[config.mk]
export PLATFORM = asap7
export DESIGN_NAME = instr_fetch
export DESIGN_NICKNAME = d
export VERILOG_FILES = /design/src/rtl/instr_fetch.sv
export SDC_FILE = /design/constraint.sdc
export NUM_CORES = 1
export LEC_CHECK = 0
export ABC_AREA = 1
export BUFFER_PORTS_ARGS = -buffer_cell BUFx2_ASAP7_75t_R
export CORE_MARGIN = 1
export CORE_UTILIZATION = 35
export CORNER = TC
export CTS_CLUSTER_DIAMETER = 20
export DETAILED_ROUTE_END_ITERATION = 12
export HOLD_SLACK_MARGIN = 2.0
export SETUP_SLACK_MARGIN = 20.0
export SLEW_MARGIN = 20
export SYNTH_ARGS = -nofsm -noshare
export SYNTH_HDL_FRONTEND = slang
export SYNTH_SLANG_ARGS = --single-unit
[constraint.sdc]
# times in ps, capacitances in fF
create_clock -name clk -period 390 [get_ports clk]
set_clock_uncertainty 15 [all_clocks]
set_input_delay 19.5 -clock clk [delete_from_list [all_inputs] [get_ports clk]]
set_output_delay 19.5 -clock clk [all_outputs]
set_load 2 [all_outputs]
[src/rtl/instr_fetch.sv]
// Instruction fetch unit: reads an opcode byte, lets the decoder report how
// many inline argument bytes follow, gathers them big-endian, then presents
// the complete instruction until the consumer accepts it. On accept the
// consumer may redirect the PC by a signed offset from the opcode address.
module instr_fetch #(
    parameter int ADDR_WIDTH = 12
) (
    input  logic                  clk,
    input  logic                  rst,
    output logic [ADDR_WIDTH-1:0] mem_addr,
    output logic                  mem_rd,
    input  logic [7:0]            mem_data,
    input  logic                  mem_valid,
    input  logic [1:0]            argc,
    output logic [7:0]            opcode,
    output logic [15:0]           arg,
    output logic [ADDR_WIDTH-1:0] instr_pc,
    output logic                  instr_valid,
    input  logic                  instr_ready,
    input  logic                  branch_en,
    input  logic [15:0]           branch_off
);

    typedef enum logic [1:0] {
        FETCH_OP  = 2'd0,
        DECODE    = 2'd1,
        FETCH_ARG = 2'd2,
        ISSUE     = 2'd3
    } state_t;

    localparam logic [ADDR_WIDTH-1:0] PC_ONE = {{(ADDR_WIDTH-1){1'b0}}, 1'b1};

    state_t                r_state;
    state_t                w_state_next;
    logic [ADDR_WIDTH-1:0] r_pc;
    logic [7:0]            r_opcode;
    logic [15:0]           r_arg;
    logic [ADDR_WIDTH-1:0] r_instr_pc;
    logic [1:0]            r_remaining;
    logic                  w_mem_rd;
    logic                  w_instr_valid;
    logic [ADDR_WIDTH-1:0] w_off;
    logic [ADDR_WIDTH-1:0] w_branch_target;

    // Branch offset brought to PC width: sign-extended when the PC is wider
    // than 16 bits, otherwise truncated (the add wraps modulo 2^ADDR_WIDTH).
    generate
        if (ADDR_WIDTH > 16) begin : g_off_ext
            assign w_off = {{(ADDR_WIDTH-16){branch_off[15]}}, branch_off};
        end else begin : g_off_trunc
            assign w_off = branch_off[ADDR_WIDTH-1:0];
        end
    endgenerate

    assign w_branch_target = r_instr_pc + w_off;

    // State register.
    always_ff @(posedge clk or posedge rst) begin
        if (rst) begin
            r_state <= FETCH_OP;
        end else begin
            r_state <= w_state_next;
        end
    end

    // Next-state and handshake outputs; mem_valid only matters while a read
    // is outstanding, instr_ready only while an instruction is presented.
    always_comb begin
        w_state_next  = r_state;
        w_mem_rd      = 1'b0;
        w_instr_valid = 1'b0;
        case (r_state)
            FETCH_OP: begin
                w_mem_rd = 1'b1;
                if (mem_valid) begin
                    w_state_next = DECODE;
                end
            end
            DECODE: begin
                w_state_next = (argc == 2'd0) ? ISSUE : FETCH_ARG;
            end
            FETCH_ARG: begin
                w_mem_rd = 1'b1;
                if (mem_valid && (r_remaining == 2'd1)) begin
                    w_state_next = ISSUE;
                end
            end
            ISSUE: begin
                w_instr_valid = 1'b1;
                if (instr_ready) begin
                    w_state_next = FETCH_OP;
                end
            end
            default: begin
                w_state_next = FETCH_OP;
            end
        endcase
    end

    // Datapath: PC, opcode/argument capture and argument byte countdown.
    always_ff @(posedge clk or posedge rst) begin
        if (rst) begin
            r_pc        <= '0;
            r_opcode    <= 8'h00;
            r_arg       <= 16'h0000;
            r_instr_pc  <= '0;
            r_remaining <= 2'd0;
        end else begin
            case (r_state)
                FETCH_OP: begin
                    if (mem_valid) begin
                        r_opcode   <= mem_data;
                        r_instr_pc <= r_pc;
                        r_pc       <= r_pc + PC_ONE;
                        r_arg      <= 16'h0000;
                    end
                end
                DECODE: begin
                    // argc=3 is treated as a two-byte argument.
                    case (argc)
                        2'd0:    r_remaining <= 2'd0;
                        2'd1:    r_remaining <= 2'd1;
                        default: r_remaining <= 2'd2;
                    endcase
                end
                FETCH_ARG: begin
                    if (mem_valid) begin
                        r_arg       <= {r_arg[7:0], mem_data};
                        r_pc        <= r_pc + PC_ONE;
                        r_remaining <= r_remaining - 2'd1;
                    end
                end
                ISSUE: begin
                    if (instr_ready && branch_en) begin
                        r_pc <= w_branch_target;
                    end
                end
                default: begin
                    r_pc <= r_pc;
                end
            endcase
        end
    end

    // Requests and the valid flag are forced low for as long as reset is held.
    assign mem_rd      = w_mem_rd & ~rst;
    assign instr_valid = w_instr_valid & ~rst;
    assign mem_addr    = r_pc;
    assign opcode      = r_opcode;
    assign arg         = r_arg;
    assign instr_pc    = r_instr_pc;

endmodule

# [Word level (Yosys, flattened, before mapping)]
# Cells that the tools add are included.
[op_classes] eq_ne=11 reduce_logical=13 n_mux=16 n_addsub=3 bitwise_logic=3
[ops] op="$mux 16" count=2
[ops] op="$pmux 16 s2" count=1
[ops] op="$mux 12" count=2
[ops] op="$pmux 12 s2" count=1
[ops] op="$add 12x1->12 const B" count=1
[ops] op="$add 12x12->12" count=1
[ops] op="$ne 2x2->1 const B" count=5
[ops] op="$reduce_and 3->1" count=3
[ops] op="$mux 2" count=4
[ops] op="$pmux 2 s2" count=2
[ops] op="$pmux 2 s4" count=1
[ops] op="$eq 2x1->1 const B" count=3
[ops] op="$reduce_bool 2->1" count=3
[ops] op="$eq 2x2->1 const B" count=2
[ops] op="$logic_not 2->1" count=2
[ops] op="$reduce_and 2->1" count=2
[ops] op="$mux 1" count=3
[ops] op="$and 1x1->1" count=2
[ops] op="$logic_and 1x1->1" count=2
[ops] op="$ne 2x1->1 const B" count=1
[ops] op="$reduce_or 2->1" count=1
[ops] op="$sub 2x1->2 const B" count=1
[ops] op="$not 1->1" count=1
[totals] reg_bits=52 inputBits=31

# [Longest topological paths before layout]
# Gate-level depths: netlist (run 1).
[logic_depth] depth_word=4 depth_mapped=12 ltp_nobuf=12

# [Worst setup path before layout (run 1)]
# OpenSTA, ideal clock, no wires.
[synth_timing] path_type="register -> register" start="reg r_instr_pc[0], in the netlist instr_pc[0]" end="reg r_pc[8], in the netlist mem_addr[8]" slack_ps=90.9 required_time_ps=353.3 t_arrival_ps=262.4 setup_ps=21.7 stages_incl_launch_ff=13 synth_period_minus_slack_ps=299.1 n_path_buf=0 cell_sequence="DFFASRHQNx1 -> INVx3 -> NAND2x1 -> INVx1 -> FAx1 -> INVx1 -> NAND3x2 -> NAND2x1 -> NAND2x1 -> NAND2x1 -> OA21x2 -> NAND2x1 -> AOI21x1"
[synth_between] elab_chain_cells=3
[synth_rtl] element="start: declaration" line_no="38" rtl="logic [ADDR_WIDTH-1:0] r_instr_pc;"
[synth_rtl] element="start signal: assignment" line_no="113" rtl="r_instr_pc <= r_pc;"
[synth_rtl] element="$add 12x12->12" line_no="55" rtl="assign w_branch_target = r_instr_pc + w_off;"
[synth_rtl] element="$mux 12" line_no="134" rtl="if (instr_ready && branch_en) begin"
[synth_rtl] element="$pmux 12 s2" line_no="109" rtl="case (r_state)"
[synth_rtl] element="end signal: assignment" line_no="114" rtl="r_pc <= r_pc + PC_ONE;"
[synth_rtl] element="end signal: assignment" line_no="135" rtl="r_pc <= w_branch_target;"
[synth_rtl] element="end signal: assignment" line_no="139" rtl="r_pc <= r_pc;"
[synth_rtl] element="end: declaration" line_no="35" rtl="logic [ADDR_WIDTH-1:0] r_pc;"
# Every way passes these cells. The select of a mux whose other input is x is not followed.
# A chain may end at the register's enable or synchronous reset.

# [Final worst setup path (run 1)]
[layout_timing] start="reg r_state[0]" end="reg r_pc[5], in the netlist mem_addr[5]"
[layout_between] elab_chain_cells=4 elab_cells_between_ends=9 classes_between="eq/ne (4); mux (1); reduce/logical (4)"
[layout_rtl] element="start: declaration" line_no="33" rtl="state_t r_state;"
[layout_rtl] element="start signal: assignment" line_no="62" rtl="r_state <= w_state_next;"
[layout_rtl] element="$eq 2x2->1 or $logic_not 2->1 (tied branches)" line_no="109"
[layout_rtl] element="$reduce_or 2->1 (no line)"
[layout_rtl] element="$ne 2x1->1 (no line) or $reduce_bool 2->1 (tied branches)"
[layout_rtl] element="$reduce_and 3->1 (no line)"
[layout_rtl] element="end signal: assignment" line_no="114"
[layout_rtl] element="end signal: assignment" line_no="129" rtl="r_pc <= r_pc + PC_ONE;"
[layout_rtl] element="end signal: assignment" line_no="135"
# Parallel ways exist; a longest one is shown, timed or not.

==> results of run 1 <==
## metrics by stage
stage                     utilization (%)  hold WS [ps]
final                                45.6          4.53
after global routing                 45.6          2.57
after CTS                            45.6          2.89
after detailed placement             43.0          29.5
after global placement               43.0          29.7
after floorplan                         -          11.2
## cell type report
type                            count  area (sq um)  share of cell area, %
Multi-Input combinational cell    229          24.9                   39.8
Sequential cell                    52          19.7                   31.5
Timing Repair Buffer              119          8.81                   14.1
Inverter                           78          3.66                   5.84
Tap cell                           86          2.51                   4.00
Tie cell                           52          2.27                   3.63
Clock buffer                        6         0.583                  0.931
Clock inverter                      2         0.190                  0.303
## worst register-to-register path: stages (launching register included)
cell and delay, ps:
DFFASRHQNx1 65, AND2x2 40, INVx1 54, OA21x2 69
INVx2 35, OA21x2 29, AOI22x1 13
## logic make-up (layout without fill, tap and decap cells)
kind of cell             Yosys count  in the layout  synth area share (%)
AO/OA/AOI/OAI                    112            112                  24.9
AND/OR/NAND/NOR                  101            101                  20.3
buffers and inverters             91            205                  9.64
flip-flops                        52             52                  39.9
XOR/XNOR                          13             13                  4.25
adder cells (fa/ha/maj)            3              3                 0.944
other                              1             52                0.0885
## how the worst max path moves through the flow
stage | endpoint | slack [ps] | startpoint
2_1_floorplan | mem_addr[8] | 91 | instr_pc[0]
3_3_place_gp | mem_addr[2] | 56 | r_state[0]
3_5_place_dp | mem_addr[5] | 53 | r_state[0]
4_1_cts | mem_addr[2] | 50 | r_state[0]
5_1_grt | mem_addr[2] | 36 | r_state[0]
6_report | mem_addr[5] | 51 | r_state[0]
## what timing repair did
item,4_1_cts,5_1_grt
hold endpoints to repair,51,0
gates resized for setup,0,0
hold buffers,38,0
## power by group through the flow
stage / Sequential (W) / Combinational [W] / Clock, W
finish: 0.000334 / 0.000695 / 0.0000839
global route: 0.000340 / 0.000734 / 0.0000914
CTS: 0.000335 / 0.000700 / 0.0000861
detailed placement: 0.000340 / 0.000670 / 0
global placement: 0.000338 / 0.000666 / 0
floorplan: 0.000327 / 0.000548 / 0
## cell usage in the layout (no fill, tap or decap), drive strengths merged
cell | synthesis | final
OA22 | 1 | 1
DFFASRHQN | 52 | 52
AO21 | 38 | 38
NOR3 | 2 | 2
INV | 78 | 80
OA21 | 12 | 12
AO22 | 17 | 17
OAI22 | 1 | 1
NAND2 | 25 | 25
TIEHI | 1 | 52
NAND3 | 4 | 4
XNOR2 | 6 | 6
OR3 | 1 | 1
AOI21 | 25 | 25
OAI21 | 11 | 11
NOR2 | 33 | 33
BUF | 13 | 125
AND2 | 20 | 20
AOI22 | 6 | 6
AND3 | 13 | 13
AOI211 | 1 | 1
FA | 1 | 1
MAJ | 2 | 2
XOR2 | 7 | 7
OR2 | 3 | 3
## sequential cells by signal, summed over array words and instances (netlist names)
| register | flops |
|---|---|
| opcode | 8 |
| r_state | 2 |
| mem_addr | 12 |
| instr_pc | 12 |
| r_remaining | 2 |
| arg | 16 |
## layer usage
| metal | GRT usage, % | wire length [um] |
|---|---|---|
| M7 | 0 | 0 |
| M6 | 0 | 0 |
| M5 | 2.40 | 46 |
| M4 | 1.56 | 57 |
| M3 | 14.0 | 517 |
| M2 | 15.4 | 428 |
## cell usage after synthesis (8+ instances only)
library cell,instances
BUFx2,8
NOR2x1,32
NAND2x1,22
OA21x2,12
AO21x1,38
AND3x1,13
INVx1,64
AO22x1,17
OAI21x1,11
DFFASRHQNx1,52
AND2x2,20
AOI21x1,25
INVx2,12
==> out/summary.txt, run 1 <==
Crit path required time -> 416 ps
Final Total Pwr -> 0.00111 W
WHS Path Cells -> 4
First-pass GRT wire length -> 1720 um
# placed instances -> 578
Bufs and invs on worst path -> 2
Worst-Margin Slew -> 155 ps
Vias in the first global route -> 3658
Initial Util -> 36.0%
RR Endpoint -> mem_addr[5]
RR Startpoint -> r_state[0]
Setup Buffers After CTS -> 0
Sw power -> 0.000509 W
Share of layout cells above drive strength 1 -> 37.2%
Dpl cell area -> 59.1 sq um
Reg2reg path depth -> 6
Mean post-synth cell area -> 0.133 sq um
Clk Latency, worst-skew pair -> 61 ps
WHS Endpoint -> mem_addr[0]
PwrDens -> 17800 mW/mm^2
# setup viols final -> 0
Final worst-path setup slack -> 50.9 ps
Core Rows -> 43
Initial drt markers -> 56
Unrepaired setup endpoints after global routing -> no
Seq pwr share -> 30.0%
Reg clk slew, reported paths -> 32 ps
Slew margin rel. -> 51.6%
Synth Instances -> 373
Average wire per standard cell -> 1.68 um
Startpoint Class -> register
Clock share of power -> 7.5%
GRT overflow -> 0
Slowest stage delay, CP -> 67 ps
Die Ht -> 13.9 um
Pint -> 0.000604 W
Routed via count -> 3725
DR vias/cell -> 5.97
Number of buffers created by CTS -> 5
RD Place Congestion -> 0.538
Final min period -> 339 ps
Number of nets in the layout -> 569
Synth area leaders -> DFFASRHQNx1, AO21x1, AOI21x1, INVx1, NOR2x1
Cell area after layout -> 62.7 sq um
Yosys top cell area share -> 39.9%
Final std cells w/o fill -> 624
Peak VDD IR -> 4370 uV
Die Area -> 193 sq um
Crit path max-delay family -> compound AO/OA/AOI/OAI gates
Core box area -> 137 sq um
Worst setup path class -> reg2reg
Post-synthesis sequential area ratio -> 39.9%
Post-synth ARST share -> 100%
P&R area growth vs syn -> 26.7%
Cell mode on critical path -> OA21x2
Hold Fails Final Rpt -> 0
Gr usage total -> 6.82%
Top FF cell, synth -> DFFASRHQNx1
Crit path cell chain -> AND2x2 -> INVx1 -> OA21x2 -> INVx2 -> OA21x2 -> AOI22x1
Setup crit end kind -> register
Crit-path slowest cell -> OA21x2
Worst path depth -> 6
Switching Share -> 45.7%
Root buffer cell -> BUFx4
YS warnings -> 1
Mapped Area -> 49.4 sq um
Die width -> 13.9 um
TritonRoute pass-1 iters -> 3
Leakage -> 40.5 nW
Fin. max-slew vios -> 0
Top Ports -> 81
Fillcell total -> 762
R2R setup slack -> 51 ps
Part of the cycle the worst path needs -> 86.9%
Final HPWL DP -> 782 um
Number of H-tree levels -> 2
Longest Clk Path Bufs -> 2
Inserted Diodes -> 0
Combinational power share -> 62.5%
Final ANT Viol Nets -> 0
Max Clk Rate -> 2950 MHz
Synth cell types -> 35
Crit-path max FO -> 17
Final TNS setup -> 0 ps
DRC -> 0
Synth area leader -> DFFASRHQNx1
Largest net degree at the start of global routing -> 53
Max-cap violations -> 0
Min-Delay Path Class -> in2reg
IO Port Bufs -> 76
# clock sinks -> 52
Crit path arrival time -> 365 ps
Dpl ws -> 52.7 ps
Status -> complete, no violations
Seq cells post-synth -> 52
CTS tree -> built
Hold wc startpoint -> branch_off[0]
Routed wire length -> 1050 um
(Power assumes the default switching activity.)
==> run 2: changes to the inputs <==
--- a/config.mk
+++ b/config.mk
@@ -7,6 +7,7 @@
 export LEC_CHECK = 0
 export ABC_AREA = 1
 export BUFFER_PORTS_ARGS = -buffer_cell BUFx2_ASAP7_75t_R
+export CORE_ASPECT_RATIO = 1.1
 export CORE_MARGIN = 1
 export CORE_UTILIZATION = 35
 export CORNER = TC
==> run 2 against run 1 <==
Effect of this change: flip-flop and latch count stayed put; fmax is 3.6% higher; worst setup slack better by 12 ps; largest power group unchanged; via count is 0.43% lower; clock power is 12% higher; sequential power is 2% higher; sequential share of layout area is 0.15 points lower; hold slack worse by 0.48 ps.
==> out/summary.txt, run 2 (same netlist as run 1, synthesis figures left out) <==
Inserted Diodes -> 0 (unchanged)
Hold wc startpoint -> instr_ready
Fin. max-slew vios -> 0 (unchanged)
First-pass GRT wire length -> 1690 um (-1.7%)
Core Rows -> 45 (+4.7%)
Longest Clk Path Bufs -> 2 (unchanged)
Initial drt markers -> 17 (-70%)
Hold Slack -> 4.04 ps (-0.483 ps)
Sw power -> 0.000507 W (-0.30%)
Crit-path max FO -> 17 (unchanged)
Post-Route Utilization -> 45.9% (+0.27 points)
Largest register FFs -> 16 (unchanged)
Max-cap violations -> 0 (unchanged)
Worst setup path class -> reg2reg
Hold Fails Final Rpt -> 0 (unchanged)
Final TNS setup -> 0 ps (unchanged)
IO Port Bufs -> 76 (unchanged)
Slew margin rel. -> 49.2% (-2.4 points)
Routed wire length -> 1040 um (-1.4%)
Min-Delay Path Class -> in2reg
GRT overflow -> 0 (unchanged)
Setup Buffers After CTS -> 0 (unchanged)
PwrDens -> 17700 mW/mm^2 (-0.10%)
DR vias/cell -> 5.91 (-1.1%)
Core box area -> 137 sq um (-0.13%)
Unrepaired setup endpoints after global routing -> no
Cell area after layout -> 62.9 sq um (+0.47%)
# setup viols final -> 0 (unchanged)
Switching Share -> 45.4% (-0.30 points)
Vias in the first global route -> 3600 (-1.6%)
Seq pwr share -> 30.4% (+0.4 points)
DRC -> 0 (unchanged)
TritonRoute pass-1 iters -> 3 (unchanged)
Top Ports -> 81 (unchanged)
M4 wire len -> 56 um (-1.8%)
Status -> complete, no violations
Crit path required time -> 419 ps (+3 ps)
Die Area -> 193 sq um (about the same)
Initial Util -> 36.1% (+0.046 points)
RR Endpoint -> mem_addr[2]
Reg2reg path depth -> 6 (unchanged)
Clk Latency, worst-skew pair -> 61 ps (about the same)
Die Ht -> 14.5 um (+4.2%)
Peak VDD IR -> 5930 uV (+36%)
Wire length on M3 -> 502 um (-2.9%)
Combinational power share -> 61.2% (-1.3 points)
Final ANT Viol Nets -> 0 (unchanged)
Crit path arrival time -> 357 ps (-9 ps)
CTS tree -> built
Largest net degree at the start of global routing -> 53 (unchanged)
Commonest non-fill, non-tap cell in the layout -> BUFx2
Final min period -> 327 ps (-11.7 ps)
P&R area growth vs syn -> 27.3%
Setup crit end kind -> register
Reg clk slew, reported paths -> 31 ps (about the same)
WHS Endpoint -> r_state[0]
WL M2 -> 417 um (-2.6%)
Pint -> 0.000609 W (+0.92%)
Post-CTS sizing -> 0 (unchanged)
Startpoint Class -> register
Routed via count -> 3709 (-0.43%)
WHS Path Cells -> 5 (+1)
Die width -> 13.3 um (-4.0%)
Part of the cycle the worst path needs -> 83.9% (-3.0 points)
Worst-Margin Slew -> 163 ps (+7.56 ps)
Max Clk Rate -> 3050 MHz (+3.6%)
Root buffer cell -> BUFx4
Clock share of power -> 8.4% (+0.9 points)
Leakage -> 40.8 nW (+0.79%)
RD Place Congestion -> 0.530 (-1.5%)
R2R setup slack -> 63 ps (+12 ps)
Number of H-tree levels -> 2 (unchanged)
Gr usage total -> 6.75% (-0.073 points)
Number of nets in the layout -> 569 (unchanged)
Average wire per standard cell -> 1.65 um (-2.1%)
RR Startpoint -> r_state[0]
Dpl cell area -> 59.3 sq um (+0.35%)
Most frequent cells in the layout -> BUFx2, INVx1, DFFASRHQNx1, TIEHIx1, AO21x1
# clock sinks -> 52 (unchanged)
Share of layout cells above drive strength 1 -> 37.2% (unchanged)
Number of buffers created by CTS -> 5 (unchanged)
Final HPWL DP -> 777 um (-0.60%)
-- run 2: cell types whose count changed in the layout (fill, tap and decap cells not counted) --
cell,before,now
BUFx2,115,113
INVx5,0,1
BUFx3,4,5
INVx3,3,2
BUFx10,0,1
-- run 2: area by class of cell --
class,count,area (sq um)
fillers,794,74.2
well taps,90,2.62
clock buffers,6,0.714
multi-input cells,229,24.9
inverters,78,3.66
clock inverters,2,0.219
repair buffers,119,8.82
flip-flops and latches,52,19.7
tie cells,52,2.27
-- run 2: what timing repair did --
action | CTS | global route
setup endpoints to repair | 0 | 0
hold buffers | 37 | 0
endpoints found under the hold margin | 75 | 0
-- run 2: worst max-delay path by stage --
stage / startpoint / cells after the start / to
global route: r_state[0] / 6 / mem_addr[5]
detailed placement: r_state[0] / 6 / mem_addr[2]
global placement: r_state[0] / 6 / mem_addr[2]
finish: r_state[0] / 6 / mem_addr[2]
CTS: r_state[0] / 6 / mem_addr[2]
floorplan: instr_pc[0] / 12 / mem_addr[8]
-- run 2: worst max-delay path, stage by stage (launching register included) --
cell and delay (ps):
DFFASRHQNx1 92, AND2x2 51, INVx1 19, OA21x2 56
INVx2 34, OA21x2 28, AOI22x1 13
-- run 2: power by group through the flow --
stage	Combinational, W	Clock, W	Sequential [W]
after detailed placement	0.000664	0	0.000346
final	0.000683	0.0000939	0.000340
after global placement	0.000660	0	0.000345
after floorplan	0.000548	0	0.000327
after CTS	0.000688	0.0000971	0.000341
after global routing	0.000721	0.000101	0.000347
-- run 2: per-layer routing --
layer | vias to the layer above | track usage, % | part of all wire, %
M6 | 0 | 0 | 0
M1 | 1455 | - | -
M3 | 154 | 13.6 | 49
M4 | 56 | 1.63 | 5.4
M5 | 0 | 2.85 | 5.6
M7 | - | 0 | 0
M2 | 2044 | 14.9 | 40
-- run 2: per-stage QoR --
stage	setup WS, ps	total power (W)	instances
after floorplan	90.9	0.000875	424
after global placement	59.0	0.00100	583
after detailed placement	58.6	0.00101	583
after CTS	60.4	0.00113	628
after global routing	48.1	0.00117	628
final	62.6	0.00112	628
==> run 3: changes to the inputs <==
==> constraint.sdc (replaced) <==
# times in ps, capacitances in fF
create_clock -name clk -period 320 [get_ports clk]
set_clock_uncertainty 15 [all_clocks]
set_input_delay 16 -clock clk [delete_from_list [all_inputs] [get_ports clk]]
set_output_delay 16 -clock clk [all_outputs]
set_load 2 [all_outputs]
==> run 3 against run 2 <==
Effect of this change: power rose by 25%; global-route usage grew 0.16 points; die area unchanged; critical path depth increased by 6; clock power rose by 16%; register-to-register slack worse by 40 ps; fmax grew 10%; non-clock buffer count up 19; first-iteration DRC count increased to 4.8 times the previous value; count of clock-buffer cells in the layout fell by 1; cell count grew 3.0%; design area grew 3.1%; largest cell class unchanged.
==> out/summary.txt, run 3 (same netlist as run 1, synthesis figures left out) <==
Fin. max-slew vios -> 0 (unchanged)
Number of nets in the layout -> 588 (+3.3%)
DRC -> 0 (unchanged)
# clock sinks -> 52 (unchanged)
Routed via count -> 3812 (+2.8%)
Average wire per standard cell -> 1.64 um (-0.78%)
Die width -> 13.3 um (unchanged)
P&R area growth vs syn -> 31.3%
Crit path cell chain -> INVx3 -> NAND2x2 -> INVx2 -> FAx1 -> INVx1 -> NAND3x2 -> AOI21x1 -> AOI21x1 -> INVx2 -> NAND2x1 -> NAND2x1 -> AOI21x1
Longest Clk Path Bufs -> 2 (unchanged)
Crit-path max FO -> 3 (-14)
Vias in the first global route -> 3663 (+1.8%)
Number of buffers created by CTS -> 5 (unchanged)
TritonRoute pass-1 iters -> 3 (unchanged)
Largest register FFs -> 16 (unchanged)
Final worst-path setup slack -> 22.5 ps (-40.1 ps)
Share of layout cells above drive strength 1 -> 39.9% (+2.7 points)
Die Ht -> 14.5 um (unchanged)
Crit path required time -> 349 ps (-70 ps)
Root buffer cell -> BUFx4
Slew margin rel. -> 47.1% (-2.1 points)
Peak VDD IR -> 7340 uV (+24%)
Crit-path slowest cell -> DFFASRHQNx1
Final ANT Viol Nets -> 0 (unchanged)
Unrepaired setup endpoints after global routing -> yes
Top Ports -> 81 (unchanged)
Final TNS setup -> 0 ps (unchanged)
Hold Fails Final Rpt -> 0 (unchanged)
RD Place Congestion -> 0.518 (-2.1%)
Status -> complete, no violations
Core Rows -> 45 (unchanged)
# setup viols final -> 0 (unchanged)
Reg clk slew, reported paths -> 33 ps (+3 ps)
Worst setup path class -> reg2reg
Busiest grt layer -> M2
Initial drt markers -> 81 (+64)
Dpl ws -> 16.6 ps (-42.0 ps)
Number of H-tree levels -> 2 (unchanged)
Fillcell total -> 772 (-2.8%)
First-pass GRT wire length -> 1750 um (+3.6%)
DR vias/cell -> 5.89 (-0.24%)
Min-Delay Path Class -> in2reg
Clk Latency, worst-skew pair -> 62 ps (about the same)
Final Total Pwr -> 0.00139 W (+25%)
Final min period -> 298 ps (-29.9 ps)
Startpoint Class -> register
Max-cap violations -> 0 (unchanged)
Core box area -> 137 sq um (unchanged)
Final std cells w/o fill -> 647 (+3.0%)
# placed instances -> 589 (+1.0%)
CTS tree -> built
Final HPWL DP -> 786 um (+1.1%)
Post-Route Utilization -> 47.3% (+1.4 points)
IO Port Bufs -> 76 (unchanged)
Slowest stage delay, CP -> 67 ps (-24 ps)
Bufs and invs on worst path -> 4 (+2)
Crit path max-delay family -> flip-flops
Largest net degree at the start of global routing -> 53 (unchanged)
Cell mode on critical path -> AOI21x1
Worst-Margin Slew -> 169 ps (+6.79 ps)
PwrDens -> 21500 mW/mm^2 (+21%)
Setup crit end kind -> register
Crit path arrival time -> 327 ps (-30 ps)
Initial Util -> 36.1% (unchanged)
GRT overflow -> 0 (unchanged)
M3 usage -> 14.2% (+0.52 points)
M4 Use GR -> 1.44% (-0.19 points)
Commonest non-fill, non-tap cell in the layout -> BUFx2
Part of the cycle the worst path needs -> 93.0% (+9.0 points)
Most frequent cells in the layout -> BUFx2, INVx1, DFFASRHQNx1, TIEHIx1, AO21x1
Max Clk Rate -> 3360 MHz (+10%)
Inserted Diodes -> 0 (unchanged)
Leakage -> 43.0 nW (+5.4%)
Routed wire length -> 1060 um (+2.2%)
M2 Resource Use GR -> 15.3% (+0.44 points)
Gr usage total -> 6.91% (+0.16 points)
Die Area -> 193 sq um (unchanged)
[run 3: cell types whose count changed in the layout (fill, tap and decap cells not counted), sizes merged]
cell / previous run / this run
CKINVDC: 0 / 1
BUF: 125 / 143
[run 3: final timing paths]
| check | start | to | slack, ps | cells past startpoint |
|---|---|---|---|---|
| worst min-delay path | branch_off[9] | mem_addr[9] | 4 | 5 |
| max in group asynchronous | rst | arg[9] | 239 | 4 |
| worst max register to register | instr_pc[0] | mem_addr[10] | 22 | 12 |
| min in group asynchronous | rst | arg[7] | 6 | 4 |
| worst min register to register | arg[5] | arg[13] | 51 | 2 |
| worst max-delay path | instr_pc[0] | mem_addr[10] | 22 | 12 |
[run 3: metal layers]
metal | wire length (um) | part of all wire, % | up-vias
M2 | 415 | 39 | 2103
M6 | 0 | 0 | 0
M3 | 531 | 50 | 161
M4 | 54 | 5.1 | 54
M7 | 0 | 0 | -
M5 | 56 | 5.3 | 0
M1 | - | - | 1494
[run 3: what timing repair did]
| action | CTS | global route |
|---|---|---|
| hold buffers | 45 | 1 |
| setup buffers | 1 | 3 |
| resized for setup | 3 | 1 |
| setup endpoints to repair | 2 | 4 |
| pin swaps | 4 | 6 |
| endpoints found under the hold margin | 76 | 1 |
[run 3: per-stage QoR]
| step | hold WS (ps) | cell area, sq um |
|---|---|---|
| after global placement | 25.9 | 60.0 |
| after CTS | 2.33 | 64.5 |
| after floorplan | 7.74 | 51.7 |
| after detailed placement | 26.2 | 60.0 |
| after global routing | 2.08 | 64.9 |
| final | 3.71 | 64.9 |
[run 3: cell type report]
class	count	area [sq um]	area share, %
Inverter	78	3.67	5.66
Clock buffer	5	0.510	0.786
Clock inverter	3	0.525	0.809
Tap cell	90	2.62	4.04
Timing Repair Buffer	138	10.6	16.3
Sequential cell	52	19.7	30.4
Tie cell	52	2.27	3.50
Multi-Input combinational cell	229	25.0	38.6
[run 3: worst register-to-register path, stage by stage, from the launching register on]
cell,delay (ps)
DFFASRHQNx1,67
INVx3,13
NAND2x2,13
INVx2,9
FAx1,20
INVx1,28
NAND3x2,27
AOI21x1,21
AOI21x1,22
INVx2,10
NAND2x1,12
NAND2x1,12
AOI21x1,12
[run 3: report_power, final]
| part | total (W) | switching, W | internal (W) |
|---|---|---|---|
| logic | 0.000883 | 0.000482 | 0.000401 |
| registers | 0.000402 | 0.0000779 | 0.000324 |
| clock network | 0.000109 | 0.0000739 | 0.0000349 |
